<file path="src/rtl/usr_reg.sv">
// Universal shift register with load/shift/rotate/clear/set and an N-step auto-shift sequencer.
// Build option: define USR_ROTATE_EN to enable rotate modes 100/101 (otherwise they act as hold).
module usr_reg #(
   parameter int unsigned       WIDTH   = 8,
   parameter logic [WIDTH-1:0]  RST_VAL = {WIDTH{1'b0}},
   parameter int unsigned       CNT_W   = $clog2(WIDTH + 1)
) (
   input  logic             clk,
   input  logic             rst,
   input  logic             en,
   input  logic [2:0]       mode,
   input  logic [WIDTH-1:0] d,
   input  logic             sin_l,
   input  logic             sin_r,
   input  logic             start,
   input  logic [CNT_W-1:0] shift_cnt,
   output logic [WIDTH-1:0] q,
   output logic [WIDTH-1:0] qn,
   output logic             sout_l,
   output logic             sout_r,
   output logic             busy,
   output logic             done,
   output logic             dbg_state_o
);

   typedef enum logic {IDLE = 1'b0, RUN = 1'b1} state_t;

   state_t           state_q;
   logic [WIDTH-1:0] q_q;
   logic [WIDTH-1:0] q_d;
   logic [CNT_W-1:0] cnt_q;
   logic [2:0]       mode_q;
   logic [2:0]       op_d;
   logic             done_q;
   logic             seq_mode_d;

   // Handshake: start is taken only in IDLE (en=1); busy is high while steps remain,
   // done pulses for one cycle after the last step or after a degenerate start.

   // In RUN the captured mode drives the datapath; live mode is ignored.
   always_comb begin
      op_d = (state_q == RUN) ? mode_q : mode;
      q_d  = q_q;
      case (op_d)
         3'b001:  q_d = d;
         3'b010:  q_d = {q_q[WIDTH-2:0], sin_r};
         3'b011:  q_d = {sin_l, q_q[WIDTH-1:1]};
`ifdef USR_ROTATE_EN
         3'b100:  q_d = {q_q[WIDTH-2:0], q_q[WIDTH-1]};
         3'b101:  q_d = {q_q[0], q_q[WIDTH-1:1]};
`endif
         3'b110:  q_d = {WIDTH{1'b0}};
         3'b111:  q_d = {WIDTH{1'b1}};
         default: q_d = q_q;
      endcase
   end

   always_comb begin
      seq_mode_d = (mode == 3'b010) || (mode == 3'b011);
`ifdef USR_ROTATE_EN
      seq_mode_d = seq_mode_d || (mode == 3'b100) || (mode == 3'b101);
`endif
   end

   always_ff @(posedge clk) begin
      if (rst) begin
         state_q <= IDLE;
         q_q     <= RST_VAL;
         cnt_q   <= '0;
         mode_q  <= 3'b000;
         done_q  <= 1'b0;
      end else begin
         done_q <= 1'b0;
         if (en) begin
            case (state_q)
               IDLE: begin
                  if (start) begin
                     mode_q <= mode;
                     cnt_q  <= shift_cnt;
                     if (seq_mode_d && (shift_cnt != '0)) state_q <= RUN;
                     else                                 done_q  <= 1'b1;
                  end else begin
                     q_q <= q_d;
                  end
               end
               RUN: begin
                  q_q   <= q_d;
                  cnt_q <= cnt_q - CNT_W'(1);
                  if (cnt_q == CNT_W'(1)) begin
                     state_q <= IDLE;
                     done_q  <= 1'b1;
                  end
               end
               default: state_q <= IDLE;
            endcase
         end
      end
   end

   assign q           = q_q;
   assign qn          = ~q_q;
   assign sout_l      = q_q[WIDTH-1];
   assign sout_r      = q_q[0];
   assign busy        = (state_q == RUN);
   assign done        = done_q;
   assign dbg_state_o = state_q;

endmodule

</file>
<file path="config.mk">
export PLATFORM = ihp-sg13g2
export DESIGN_NAME = usr_reg
export DESIGN_NICKNAME = d
export VERILOG_FILES = /design/src/rtl/usr_reg.sv
export SDC_FILE = /design/constraint.sdc
export NUM_CORES = 1
export LEC_CHECK = 0
export BUFFER_PORTS_ARGS = -buffer_cell sg13g2_buf_4
export CAP_MARGIN = 20
export CORE_MARGIN = 22
export CORE_UTILIZATION = 46
export CTS_CLUSTER_DIAMETER = 80
export CTS_CLUSTER_SIZE = 6
export DETAILED_ROUTE_END_ITERATION = 8
export GPL_TIMING_DRIVEN = 0
export PLACE_DENSITY_LB_ADDON = 0.05
export SLEW_MARGIN = 20
export SYNTH_ARGS = -nofsm -noshare
export SYNTH_HDL_FRONTEND = slang
export SYNTH_SLANG_ARGS = --single-unit
</file>
<file path="constraint.sdc">
create_clock -name clk -period 1.1 [get_ports clk]
set_clock_uncertainty 0.2 [all_clocks]
set_input_delay 0.11 -clock clk [delete_from_list [all_inputs] [get_ports clk]]
set_output_delay 0.11 -clock clk [all_outputs]
set_load 0.1 [all_outputs]
</file>
==> results.txt, run 1 <==
----------------------------------------------------
[Global route]
  Antenna violations before repair ... 0
  Fraction of Metal4 tracks used by global routing ... 0.03970%
  GRT Resource Usage Total ... 6.725%
  Overflow after GRT ... 0
  Largest net degree at the start of global routing ... 9
  Metal2 usage in global routing ... a little under a fifth
  Busiest layer in global routing ... Metal2
  Wire length of the first global-routing pass ... 8.798 mm
  Metal3 Usage GRT ... 9.597%
  Via count of the first global-routing pass ... 1290

[Routing]
  Average via count per standard cell ... around 5.5
  Total wirelength of the detailed-routed design ... 6.017 mm
  Number of DRC violations after detailed routing ... 0
  Total via count in the routed design ... 1338
  Wire length per cell ... 24.86 microns
  Routed wl Metal3 ... about 2.4 mm
  Antenna-violating nets left ... 0
  Count of TritonRoute iterations in the first routing pass ... 4
  Post-route Metal2 wirelength ... approximately 3.4 mm
  Iteration-0 DRC Markers ... 95
  Routed wire length on Metal4 ... about 260 microns

[Timing]
  Setup slack after layout ... -0.1822 ns
  Count of final setup violators ... 14
  Endpoints failing hold ... 0
  Final Critical Period ... about 1.3 ns
  Worst max-slew margin expressed relative to the limit ... between 90% and 100%
  Hold slack ... around 0.022 ns
  Slew at the pin with the worst max-slew slack ... 0.2280 ns
  Period utilization ... 116.6%
  Unrepaired setup endpoints after global routing ... true
  Max-slew violation total from the final report ... 0
  Fmax ... 0.7799 GHz
  Max-fanout violation count ... 0

[Final layout]
  Post-route cell area ... 3534 sq um
  Area growth syn-to-layout ... 75.97%
  Fraction of final layout cells with drive strength greater than 1 ... 38.43%
  Ant diodes ... 0
  Filler-free cell count of the finished design ... 242
  Final-stage net count ... between 200 and 300

[Synth]
  Count of mapped cells out of synthesis ... 139
  Cell area after synthesis ... roughly 2000 sq um
  Flip-flop and latch count after synthesis ... 17
  Cell accounting for the most synthesized area ... sg13g2_dfrbpq_1
  Top cells by area, synth ... sg13g2_dfrbpq_1 41%, sg13g2_o21ai_1 7.7%, sg13g2_mux2_1 6.3%
  Area share of the largest cell type after synthesis ... 41.46%
  Avg Cell Area, Syn ... 14.45 sq um
  Distinct cell type count after synthesis ... 23
  Sequential element share of the synthesized area ... 41.46%
  Top FF cell, synth ... sg13g2_dfrbpq_1
  Total of warnings raised by yosys ... 1
  Leading cell types by count after synthesis ... 17 x sg13g2_dfrbpq_1, 17 x sg13g2_o21ai_1, 14 x sg13g2_nor2_1

[Worst setup path]
  Slowest stage delay, CP ... 0.25 ns
  Peak fanout along the critical path ... 8
  Crit path arrival time ... 1.17 ns
  Category of the worst setup path launch point ... flop
  Family with the most delay on the worst path ... simple AND/OR/NAND/NOR gates
  CP required ... 0.99 ns
  Number of buffers and inverters on the critical path ... 3
  Slowest cell on the critical path ... sg13g2_dfrbpq_2
  Cell Chain, Critical Path ... buf_8 > or3_1 > o21ai_1 > nand3_1 > buf_4 > buf_1 > nor2_1 > nor3_1
  Worst Setup Path Type ... reg -> reg
  Crit path capture type ... flop

[Power]
  Leakage power total ... 83.88 nW
  Largest voltage drop on the vdd net ... about 4.3 mV
  Power per standard cell area ... 494.3 nW/um^2
  Total design power ... between 1.5 and 2 mW

[Place]
  Detailed placer's ending HPWL ... 3.860 mm
  Weighted congestion at the end of routability-driven global placement ... 0.5169
  Total cell area at the placement stage ... 2823 sq um
  Placement Setup Slack ... -0.3965 ns
  IO buf count ... 41
  Dpl cells ... 200

[Clocking]
  CTS Root Buffer Type ... sg13g2_buf_2
  CTS max path bufs ... 2
  Clock buffers created by TritonCTS ... 5
  Num Clock Sinks ... 17
  Clock-pin slew on the worst setup and hold paths ... 0.06 ns
  CTS tree ... done
  Insertion delay to the later sink of the worst-skew pair ... 0.20 ns
  H-tree levels ... 2

[Job]
  Count of max-cap constraint violations ... 0

[Status]
  Violated checks ... setup timing
  Run status ... complete, but fails checks

[Floorplanning]
  Core region area ... approximately 4200 sq um
  Width of the chip ... 110.1 microns
  Number of placement rows ... 17
  Die ar. ... 12120 sq um
  Die height ... roughly 110 microns
  Initial Util ... roughly 48%
  # Taps ... 0
  Boundary Pins ... 42

[Worst hold path]
  Min-Delay Path Class ... in -> reg

----------------------------------------------------
-- where the power goes --
group,internal (mW),switching (mW)
sequential,0.885,0.0338
clock,0.0988,0.160
combinational,0.241,0.329
-- state kept, by name (all words and copies together), names as in the netlist --
| signal | flops |
|---|---|
| done | 1 |
| cnt_q | 4 |
| mode_q | 3 |
| q | 8 |
| busy | 1 |
-- cell families (layout without fill, tap and decap cells) --
group	count (synthesis)	count (layout)	synth area share (%)
mux	7	7	6.324
simple gates	51	51	21.68
buf+inv	20	107	8.221
other cells	1	17	0.3613
compound gates	43	43	21.95
flops	17	17	41.46
-- stage by stage --
stage,TNS [ns],util [%]
finish,-1.640,83.64
global placement,-0.9406,66.12
CTS,-1.217,80.03
floorplan,-1.449,-
global route,-2.678,83.64
detailed placement,-4.237,66.81
-- cell type report --
| cell class | count | area [sq um] |
|---|---|---|
| Fill cell | 137 | 691.3 |
| Timing Repair Buffer | 80 | 1210 |
| Multi-Input combinational cell | 101 | 1098 |
| Clock inverter | 3 | 16.33 |
| Tie cell | 17 | 123.4 |
| Sequential cell | 17 | 845.5 |
| Buffer | 6 | 68.95 |
| Inverter | 13 | 127.0 |
| Clock buffer | 5 | 45.36 |
-- layer usage --
metal	vias up	share of wire, %
Metal1	679	-
Metal2	606	56
Metal5	-	0
Metal3	53	40
Metal4	0	4.2
-- cell usage in the layout (no fill, tap or decap), types with 6 or more instances in the layout --
master                instances
sg13g2_dfrbpq_2               7
sg13g2_dlygate4sd3_1         20
sg13g2_dfrbpq_1              10
sg13g2_buf_1                 14
sg13g2_nor3_1                 6
sg13g2_a21o_1                 9
sg13g2_a21oi_2                7
sg13g2_o21ai_1               17
sg13g2_buf_2                  7
sg13g2_nor2_1                12
sg13g2_inv_4                  8
sg13g2_buf_4                 43
sg13g2_a21oi_1                8
sg13g2_inv_1                  7
sg13g2_nand2_1                8
sg13g2_tiehi                 17
sg13g2_mux2_1                 7
-- worst min-delay path: cells and delay by family --
| family | cells | cell delay (ns) |
|---|---|---|
| AND/OR/NAND/NOR | 1 | 0.04 |
| AO/OA/AOI/OAI | 1 | 0.05 |
| multiplexers | 1 | 0.12 |
| buffers and inverters | 1 | 0.06 |
-- timing repair --
item / in CTS / in global routing
pin swaps: 21 / 12
resized for setup: 17 / 10
cloned: 0 / 0
setup buffers: 9 / 6
hold buffers: 19 / 1
hold endpoints to repair: 17 / 1
setup endpoints to repair: 16 / 17
-- worst paths after layout --
kind	startpoint	end	slack (ns)	cells past startpoint
max	busy	q[0]	-0.18	8
min	shift_cnt[2]	cnt_q[2]	0.02	4
max reg2reg	busy	q[0]	-0.18	8
min reg2reg	cnt_q[2]	cnt_q[2]	0.15	2
(Power assumes the default switching activity.)
==> run 2: changes to the inputs <==
--- a/config.mk
+++ b/config.mk
@@ -14,6 +14,7 @@
 export DETAILED_ROUTE_END_ITERATION = 8
 export GPL_TIMING_DRIVEN = 0
 export PLACE_DENSITY_LB_ADDON = 0.05
+export RECOVER_POWER = 25
 export SLEW_MARGIN = 20
 export SYNTH_ARGS = -nofsm -noshare
 export SYNTH_HDL_FRONTEND = slang
==> results.txt, run 2 (synthesis gave the netlist of run 1 again) <==
----------------------------------------------------
[Worst setup path]
  Peak fanout along the critical path ... 8 (unchanged)
  Crit path capture type ... flop (unchanged)
  Slowest stage delay, CP ... 0.25 ns (about the same)
  Category of the worst setup path launch point ... flop (unchanged)
  Crit path arrival time ... 1.18 ns (was 1.17 ns)
  Worst Setup Path Type ... reg -> reg (unchanged)
  CP required ... 0.99 ns (about the same)
  Slowest cell on the critical path ... sg13g2_dfrbpq_2 (unchanged)
  Cell Chain, Critical Path ... buf_8 > or3_1 > o21ai_1 > nand3_1 > buf_4 > buf_1 > nor2_1 > nor3_1 (unchanged)
  R2r worst-path depth ... 8 (unchanged)

[Power]
  Share of power burned in the clock network ... 14.9% (was 14.8%)
  Psw ... 0.5233 mW (was 0.5226 mW)
  Power per standard cell area ... 496.9 nW/um^2 (was 494.3 nW/um^2)
  Internal power consumption ... 1.219 mW (was 1.225 mW)
  Switching portion of total power ... 30.03% (was 29.91%)
  Leakage power total ... 83.95 nW (was 83.88 nW)
  Register share of total power ... 52.7% (was 52.6%)
  Relative contribution of combinational cells to total power ... 32.4% (was 32.6%)
  Total design power ... 1.743 mW (was 1.747 mW)
  Largest voltage drop on the vdd net ... 4.298 mV (was 4.297 mV)

[Global route]
  GRT Resource Usage Total ... 6.725% (unchanged)
  Largest net degree at the start of global routing ... 9 (unchanged)
  Overflow after GRT ... 0 (unchanged)
  Via count of the first global-routing pass ... 1290 (unchanged)
  Wire length of the first global-routing pass ... 8.798 mm (unchanged)
  Antenna violations before repair ... 0 (unchanged)

[Routing]
  Number of DRC violations after detailed routing ... 0 (unchanged)
  Average via count per standard cell ... 5.459 (was 5.529)
  Total wirelength of the detailed-routed design ... 6.034 mm (was 6.017 mm)
  Total via count in the routed design ... 1321 (was 1338)
  Wire length per cell ... 24.93 microns (was 24.86 microns)
  Iteration-0 DRC Markers ... 103 (was 95)
  Count of TritonRoute iterations in the first routing pass ... 4 (unchanged)
  Antenna-violating nets left ... 0 (unchanged)

[Place]
  Total cell area at the placement stage ... 2823 sq um (unchanged)
  Weighted congestion at the end of routability-driven global placement ... 0.5169 (unchanged)
  Detailed placer's ending HPWL ... 3.860 mm (unchanged)
  IO buf count ... 41 (unchanged)

[Timing]
  Fmax ... 0.7747 GHz (was 0.7799 GHz)
  Worst max-slew margin expressed relative to the limit ... 90.91% (unchanged)
  Final TNS setup ... -1.642 ns (was -1.640 ns)
  Endpoints failing hold ... 0 (unchanged)
  Setup slack after layout ... -0.1909 ns (was -0.1822 ns)
  Slew at the pin with the worst max-slew slack ... 0.2280 ns (unchanged)
  Final Critical Period ... 1.291 ns (was 1.282 ns)
  Period utilization ... 117.4% (was 116.6%)
  Max-slew violation total from the final report ... 0 (unchanged)
  Hold slack ... 0.02101 ns (was 0.02217 ns)
  Count of final setup violators ... 14 (unchanged)
  Unrepaired setup endpoints after global routing ... true (unchanged)
  Max-fanout violation count ... 0 (unchanged)

[Floorplanning]
  Core region area ... 4226 sq um (unchanged)
  Die height ... 110.1 microns (unchanged)
  Number of placement rows ... 17 (unchanged)
  Die ar. ... 12120 sq um (unchanged)
  Boundary Pins ... 42 (unchanged)
  Width of the chip ... 110.1 microns (unchanged)
  Initial Util ... 47.53% (unchanged)
  # Taps ... 0 (unchanged)

[Final layout]
  Final-stage net count ... 262 (unchanged)
  Area growth syn-to-layout ... 74.62% (was 75.97%)
  Ant diodes ... 0 (unchanged)
  Most used cells in the layout excluding fill and tap cells ... 38 x sg13g2_buf_4, 20 x sg13g2_dlygate4sd3_1, 17 x sg13g2_o21ai_1, 17 x sg13g2_tiehi, 14 x sg13g2_buf_1 (was 43 x sg13g2_buf_4, 20 x sg13g2_dlygate4sd3_1, 17 x sg13g2_o21ai_1, 17 x sg13g2_tiehi, 14 x sg13g2_buf_1)
  Post-route cell area ... 3507 sq um (was 3534 sq um)
  Fraction of final layout cells with drive strength greater than 1 ... 38.43% (unchanged)
  Most common cell after layout, fill and taps aside ... sg13g2_buf_4 (unchanged)
  Number of flip-flops in the largest register ... 8 (unchanged)

[Clocking]
  Clock buffers created by TritonCTS ... 5 (unchanged)
  Clock-pin slew on the worst setup and hold paths ... 0.06 ns (about the same)
  CTS tree ... done (unchanged)
  CTS Root Buffer Type ... sg13g2_buf_2 (unchanged)
  H-tree levels ... 2 (unchanged)
  Insertion delay to the later sink of the worst-skew pair ... 0.20 ns (about the same)
  CTS max path bufs ... 2 (unchanged)
  Num Clock Sinks ... 17 (unchanged)

[Worst hold path]
  Min-Delay Path Class ... in -> reg (unchanged)
  Hold path depth ... 4 (unchanged)

[Status]
  Run status ... complete, but fails checks (unchanged)
  Violated checks ... setup timing (unchanged)

[Job]
  Count of max-cap constraint violations ... 0 (unchanged)

----------------------------------------------------
run 2: cell count changes in the layout (fill, tap and decap cells not counted):
cell          before  now
sg13g2_buf_4      43   38
sg13g2_buf_2       7   12
run 2: final timing paths:
path | startpoint | slack, ns | to
max | busy | -0.19 | q[0]
min | shift_cnt[2] | 0.02 | cnt_q[2]
max reg2reg | busy | -0.19 | q[0]
min reg2reg | cnt_q[2] | 0.15 | cnt_q[2]
run 2: per-layer routing:
metal / GRT usage (%) / share of wire, % / routed length, microns / vias to the layer above
Metal1: - / - / - / 680
Metal2: 18.42 / 56 / 3398 / 596
Metal3: 9.597 / 40 / 2420 / 45
Metal4: 0.03970 / 3.6 / 215 / 0
Metal5: 0 / 0 / 0 / -
run 2: power groups by stage:
stage	logic [mW]	registers, mW	clock network [mW]
5_1_grt	0.592	0.921	0.287
3_3_place_gp	0.446	0.932	0
2_1_floorplan	0.234	1.01	0
3_5_place_dp	0.456	0.933	0
6_report	0.564	0.919	0.260
4_1_cts	0.534	0.917	0.262
run 2: worst max-delay path, delay by kind of cell, from the launching register on:
kind,cells,cell delay [ns]
compound gates,1,0.05
flops,1,0.25
simple gates,4,0.37
buf+inv,3,0.31
run 2: layout make-up:
class / count / area, sq um
timing repair buffer: 80 / 1183
multi-input combinational: 101 / 1098
sequential: 17 / 845.5
fill: 143 / 718.5
inverter: 13 / 127.0
tie: 17 / 123.4
buffer: 6 / 68.95
clock buffer: 5 / 45.36
clock inverter: 3 / 16.33
run 2: timing repair:
action / 4_1_cts / 5_1_grt
pin swaps: 21 / 12
setup endpoints to repair: 16 / 17
setup buffers: 9 / 6
gates resized for setup: 17 / 10
hold buffers: 19 / 1
endpoints found under the hold margin: 17 / 1
run 2: metrics by stage:
stage / cells / worst slack, ns / util [%]
final: 242 / -0.1909 / 83.00
after global placement: 196 / -0.1260 / 66.12
after detailed placement: 200 / -0.3965 / 66.81
after CTS: 235 / -0.1377 / 80.03
after global routing: 242 / -0.2482 / 83.00
after floorplan: 155 / -0.1866 / -
==> run 3: changes to the inputs <==
--- a/config.mk
+++ b/config.mk
@@ -6,9 +6,10 @@
 export NUM_CORES = 1
 export LEC_CHECK = 0
 export BUFFER_PORTS_ARGS = -buffer_cell sg13g2_buf_4
-export CAP_MARGIN = 20
+export CELL_PAD_IN_SITES_DETAIL_PLACEMENT = 0
+export CELL_PAD_IN_SITES_GLOBAL_PLACEMENT = 1
 export CORE_MARGIN = 22
-export CORE_UTILIZATION = 46
+export CORE_UTILIZATION = 35
 export CTS_CLUSTER_DIAMETER = 80
 export CTS_CLUSTER_SIZE = 6
 export DETAILED_ROUTE_END_ITERATION = 8
==> results.txt, run 3 (synthesis gave the netlist of run 1 again) <==
----------------------------------------------------
[Routing]
  Total wirelength of the detailed-routed design ... 5.681 mm (was 6.034 mm)
  Count of TritonRoute iterations in the first routing pass ... 4 (unchanged)
  Average via count per standard cell ... 5.131 (was 5.459)
  Antenna-violating nets left ... 0 (unchanged)
  Wire length per cell ... 23.28 microns (was 24.93 microns)
  Iteration-0 DRC Markers ... 63 (was 103)
  Total via count in the routed design ... 1252 (was 1321)
  Number of DRC violations after detailed routing ... 0 (unchanged)

[Worst setup path]
  Cell Chain, Critical Path ... inv_8 > buf_16 > mux2_1 > nand3_1 > buf_8 > o21ai_1 > nor3_1 (was buf_8 > or3_1 > o21ai_1 > nand3_1 > buf_4 > buf_1 > nor2_1 > nor3_1)
  Slowest cell on the critical path ... sg13g2_dfrbpq_2 (unchanged)
  Number of buffers and inverters on the critical path ... 3 (unchanged)
  Worst Setup Path Type ... reg -> reg (unchanged)
  Family with the most delay on the worst path ... flip-flops (was simple AND/OR/NAND/NOR gates)
  Slowest stage delay, CP ... 0.26 ns (was 0.25 ns)
  Crit path capture type ... flop (unchanged)
  Category of the worst setup path launch point ... flop (unchanged)
  CP required ... 0.98 ns (was 0.99 ns)
  Crit path arrival time ... 1.13 ns (was 1.18 ns)
  Peak fanout along the critical path ... 8 (unchanged)

[Timing]
  Final Critical Period ... 1.255 ns (was 1.291 ns)
  Setup slack after layout ... -0.1551 ns (was -0.1909 ns)
  Period utilization ... 114.1% (was 117.4%)
  Fmax ... 0.7968 GHz (was 0.7747 GHz)
  Count of final setup violators ... 16 (was 14)
  Slew at the pin with the worst max-slew slack ... 0.2166 ns (was 0.2280 ns)
  Unrepaired setup endpoints after global routing ... true (unchanged)
  Max-fanout violation count ... 0 (unchanged)
  Hold slack ... 0.01339 ns (was 0.02101 ns)
  Max-slew violation total from the final report ... 0 (unchanged)
  Worst max-slew margin expressed relative to the limit ... 91.36% (was 90.91%)
  Endpoints failing hold ... 0 (unchanged)

[Final layout]
  Most common cell after layout, fill and taps aside ... sg13g2_buf_4 (unchanged)
  Area growth syn-to-layout ... 79.31% (was 74.62%)
  Fraction of final layout cells with drive strength greater than 1 ... 42.62% (was 38.43%)
  Post-route cell area ... 3602 sq um (was 3507 sq um)
  Number of flip-flops in the largest register ... 8 (unchanged)
  Ant diodes ... 0 (unchanged)
  Final-stage net count ... 264 (was 262)
  Most used cells in the layout excluding fill and tap cells ... 44 x sg13g2_buf_4, 18 x sg13g2_dlygate4sd3_1, 17 x sg13g2_o21ai_1, 17 x sg13g2_tiehi, 13 x sg13g2_buf_1 (was 38 x sg13g2_buf_4, 20 x sg13g2_dlygate4sd3_1, 17 x sg13g2_o21ai_1, 17 x sg13g2_tiehi, 14 x sg13g2_buf_1)

[Clocking]
  CTS max path bufs ... 2 (unchanged)
  CTS Root Buffer Type ... sg13g2_buf_4 (was sg13g2_buf_2)
  Num Clock Sinks ... 17 (unchanged)
  Clock-pin slew on the worst setup and hold paths ... 0.04 ns (was 0.06 ns)
  CTS tree ... done (unchanged)
  Clock buffers created by TritonCTS ... 5 (unchanged)
  Insertion delay to the later sink of the worst-skew pair ... 0.19 ns (was 0.20 ns)
  H-tree levels ... 2 (unchanged)

[Floorplanning]
  Core region area ... 5412 sq um (was 4226 sq um)
  Number of placement rows ... 19 (was 17)
  Die height ... 119.8 microns (was 110.1 microns)
  # Taps ... 0 (unchanged)
  Initial Util ... 37.11% (was 47.53%)
  Boundary Pins ... 42 (unchanged)
  Die ar. ... 14340 sq um (was 12120 sq um)
  Width of the chip ... 119.8 microns (was 110.1 microns)

[Place]
  Weighted congestion at the end of routability-driven global placement ... 0.5251 (was 0.5169)
  IO buf count ... 41 (unchanged)
  Detailed placer's ending HPWL ... 3.989 mm (was 3.860 mm)
  Total cell area at the placement stage ... 2823 sq um (unchanged)

[Power]
  Leakage power total ... 144.4 nW (was 83.95 nW)
  Relative contribution of combinational cells to total power ... 31.0% (was 32.4%)
  Share of power burned in the clock network ... 18.6% (was 14.9%)
  Internal power consumption ... 1.307 mW (was 1.219 mW)
  Power per standard cell area ... 508.8 nW/um^2 (was 496.9 nW/um^2)
  Largest voltage drop on the vdd net ... 8.463 mV (was 4.298 mV)
  Psw ... 0.5253 mW (was 0.5233 mW)
  Register share of total power ... 50.4% (was 52.7%)
  Switching portion of total power ... 28.66% (was 30.03%)

[Global route]
  Wire length of the first global-routing pass ... 8.539 mm (was 8.798 mm)
  GRT Resource Usage Total ... 5.500% (was 6.725%)
  Via count of the first global-routing pass ... 1338 (was 1290)
  Overflow after GRT ... 0 (unchanged)
  Antenna violations before repair ... 0 (unchanged)
  Largest net degree at the start of global routing ... 9 (unchanged)

[Job]
  Count of max-cap constraint violations ... 0 (unchanged)

[Worst hold path]
  Min-Delay Path Class ... in -> reg (unchanged)

[Status]
  Run status ... complete, but fails checks (unchanged)
  Violated checks ... setup timing (unchanged)

----------------------------------------------------
run 3: per-stage QoR:
| stage | setup TNS (ns) | cells | worst slack [ns] | total power, mW | utilization, % |
|---|---|---|---|---|---|
| after global placement | -0.8903 | 196 | -0.1249 | 1.381 | 51.63 |
| after CTS | -1.224 | 238 | -0.1317 | 1.818 | 64.40 |
| after floorplan | -1.449 | 155 | -0.1866 | 1.240 | - |
| final | -1.576 | 244 | -0.1551 | 1.832 | 66.54 |
| after global routing | -2.449 | 244 | -0.1989 | 1.901 | 66.54 |
| after detailed placement | -4.205 | 200 | -0.3878 | 1.389 | 52.16 |
run 3: repair_timing:
action                                 4_1_cts  5_1_grt
pin swaps                                   25        9
endpoints found under the hold margin       16        0
gates resized for setup                     24       14
setup buffers                               13        6
setup endpoints to repair                   16       18
hold buffers                                18        0
run 3: worst paths after layout:
path,startpoint,cells past startpoint,to,slack [ns]
max,busy,7,q[5],-0.16
min,sin_l,4,q[7],0.01
max reg2reg,busy,7,q[5],-0.16
min reg2reg,cnt_q[3],2,cnt_q[3],0.15
run 3: worst min-delay path, cell delays in order:
cell	delay [ns]
sg13g2_buf_4	0.05
sg13g2_nand2b_1	0.08
sg13g2_a21oi_2	0.08
sg13g2_nor3_2	0.04
run 3: final cells by class:
class	instances	area (sq um)
fillers	277	1811
repair buffers	82	1199
multi-input cells	101	1139
flip-flops and latches	17	845.5
inverters	13	127.0
tie cells	17	123.4
plain buffers	6	78.02
clock buffers	5	72.58
clock inverters	3	16.33
run 3: layer usage:
metal | track usage, % | routed length [microns] | up-vias
Metal5 | 0 | 0 | -
Metal4 | 0 | 208 | 0
Metal3 | 8.571 | 2333 | 30
Metal2 | 14.13 | 3140 | 537
Metal1 | - | - | 685
run 3: power by group through the flow:
stage	Sequential [mW]	Combinational, mW	Clock, mW
4_1_cts	0.923	0.545	0.350
2_1_floorplan	1.01	0.234	0
5_1_grt	0.927	0.599	0.375
6_report	0.924	0.567	0.341
3_5_place_dp	0.934	0.456	0
3_3_place_gp	0.932	0.450	0
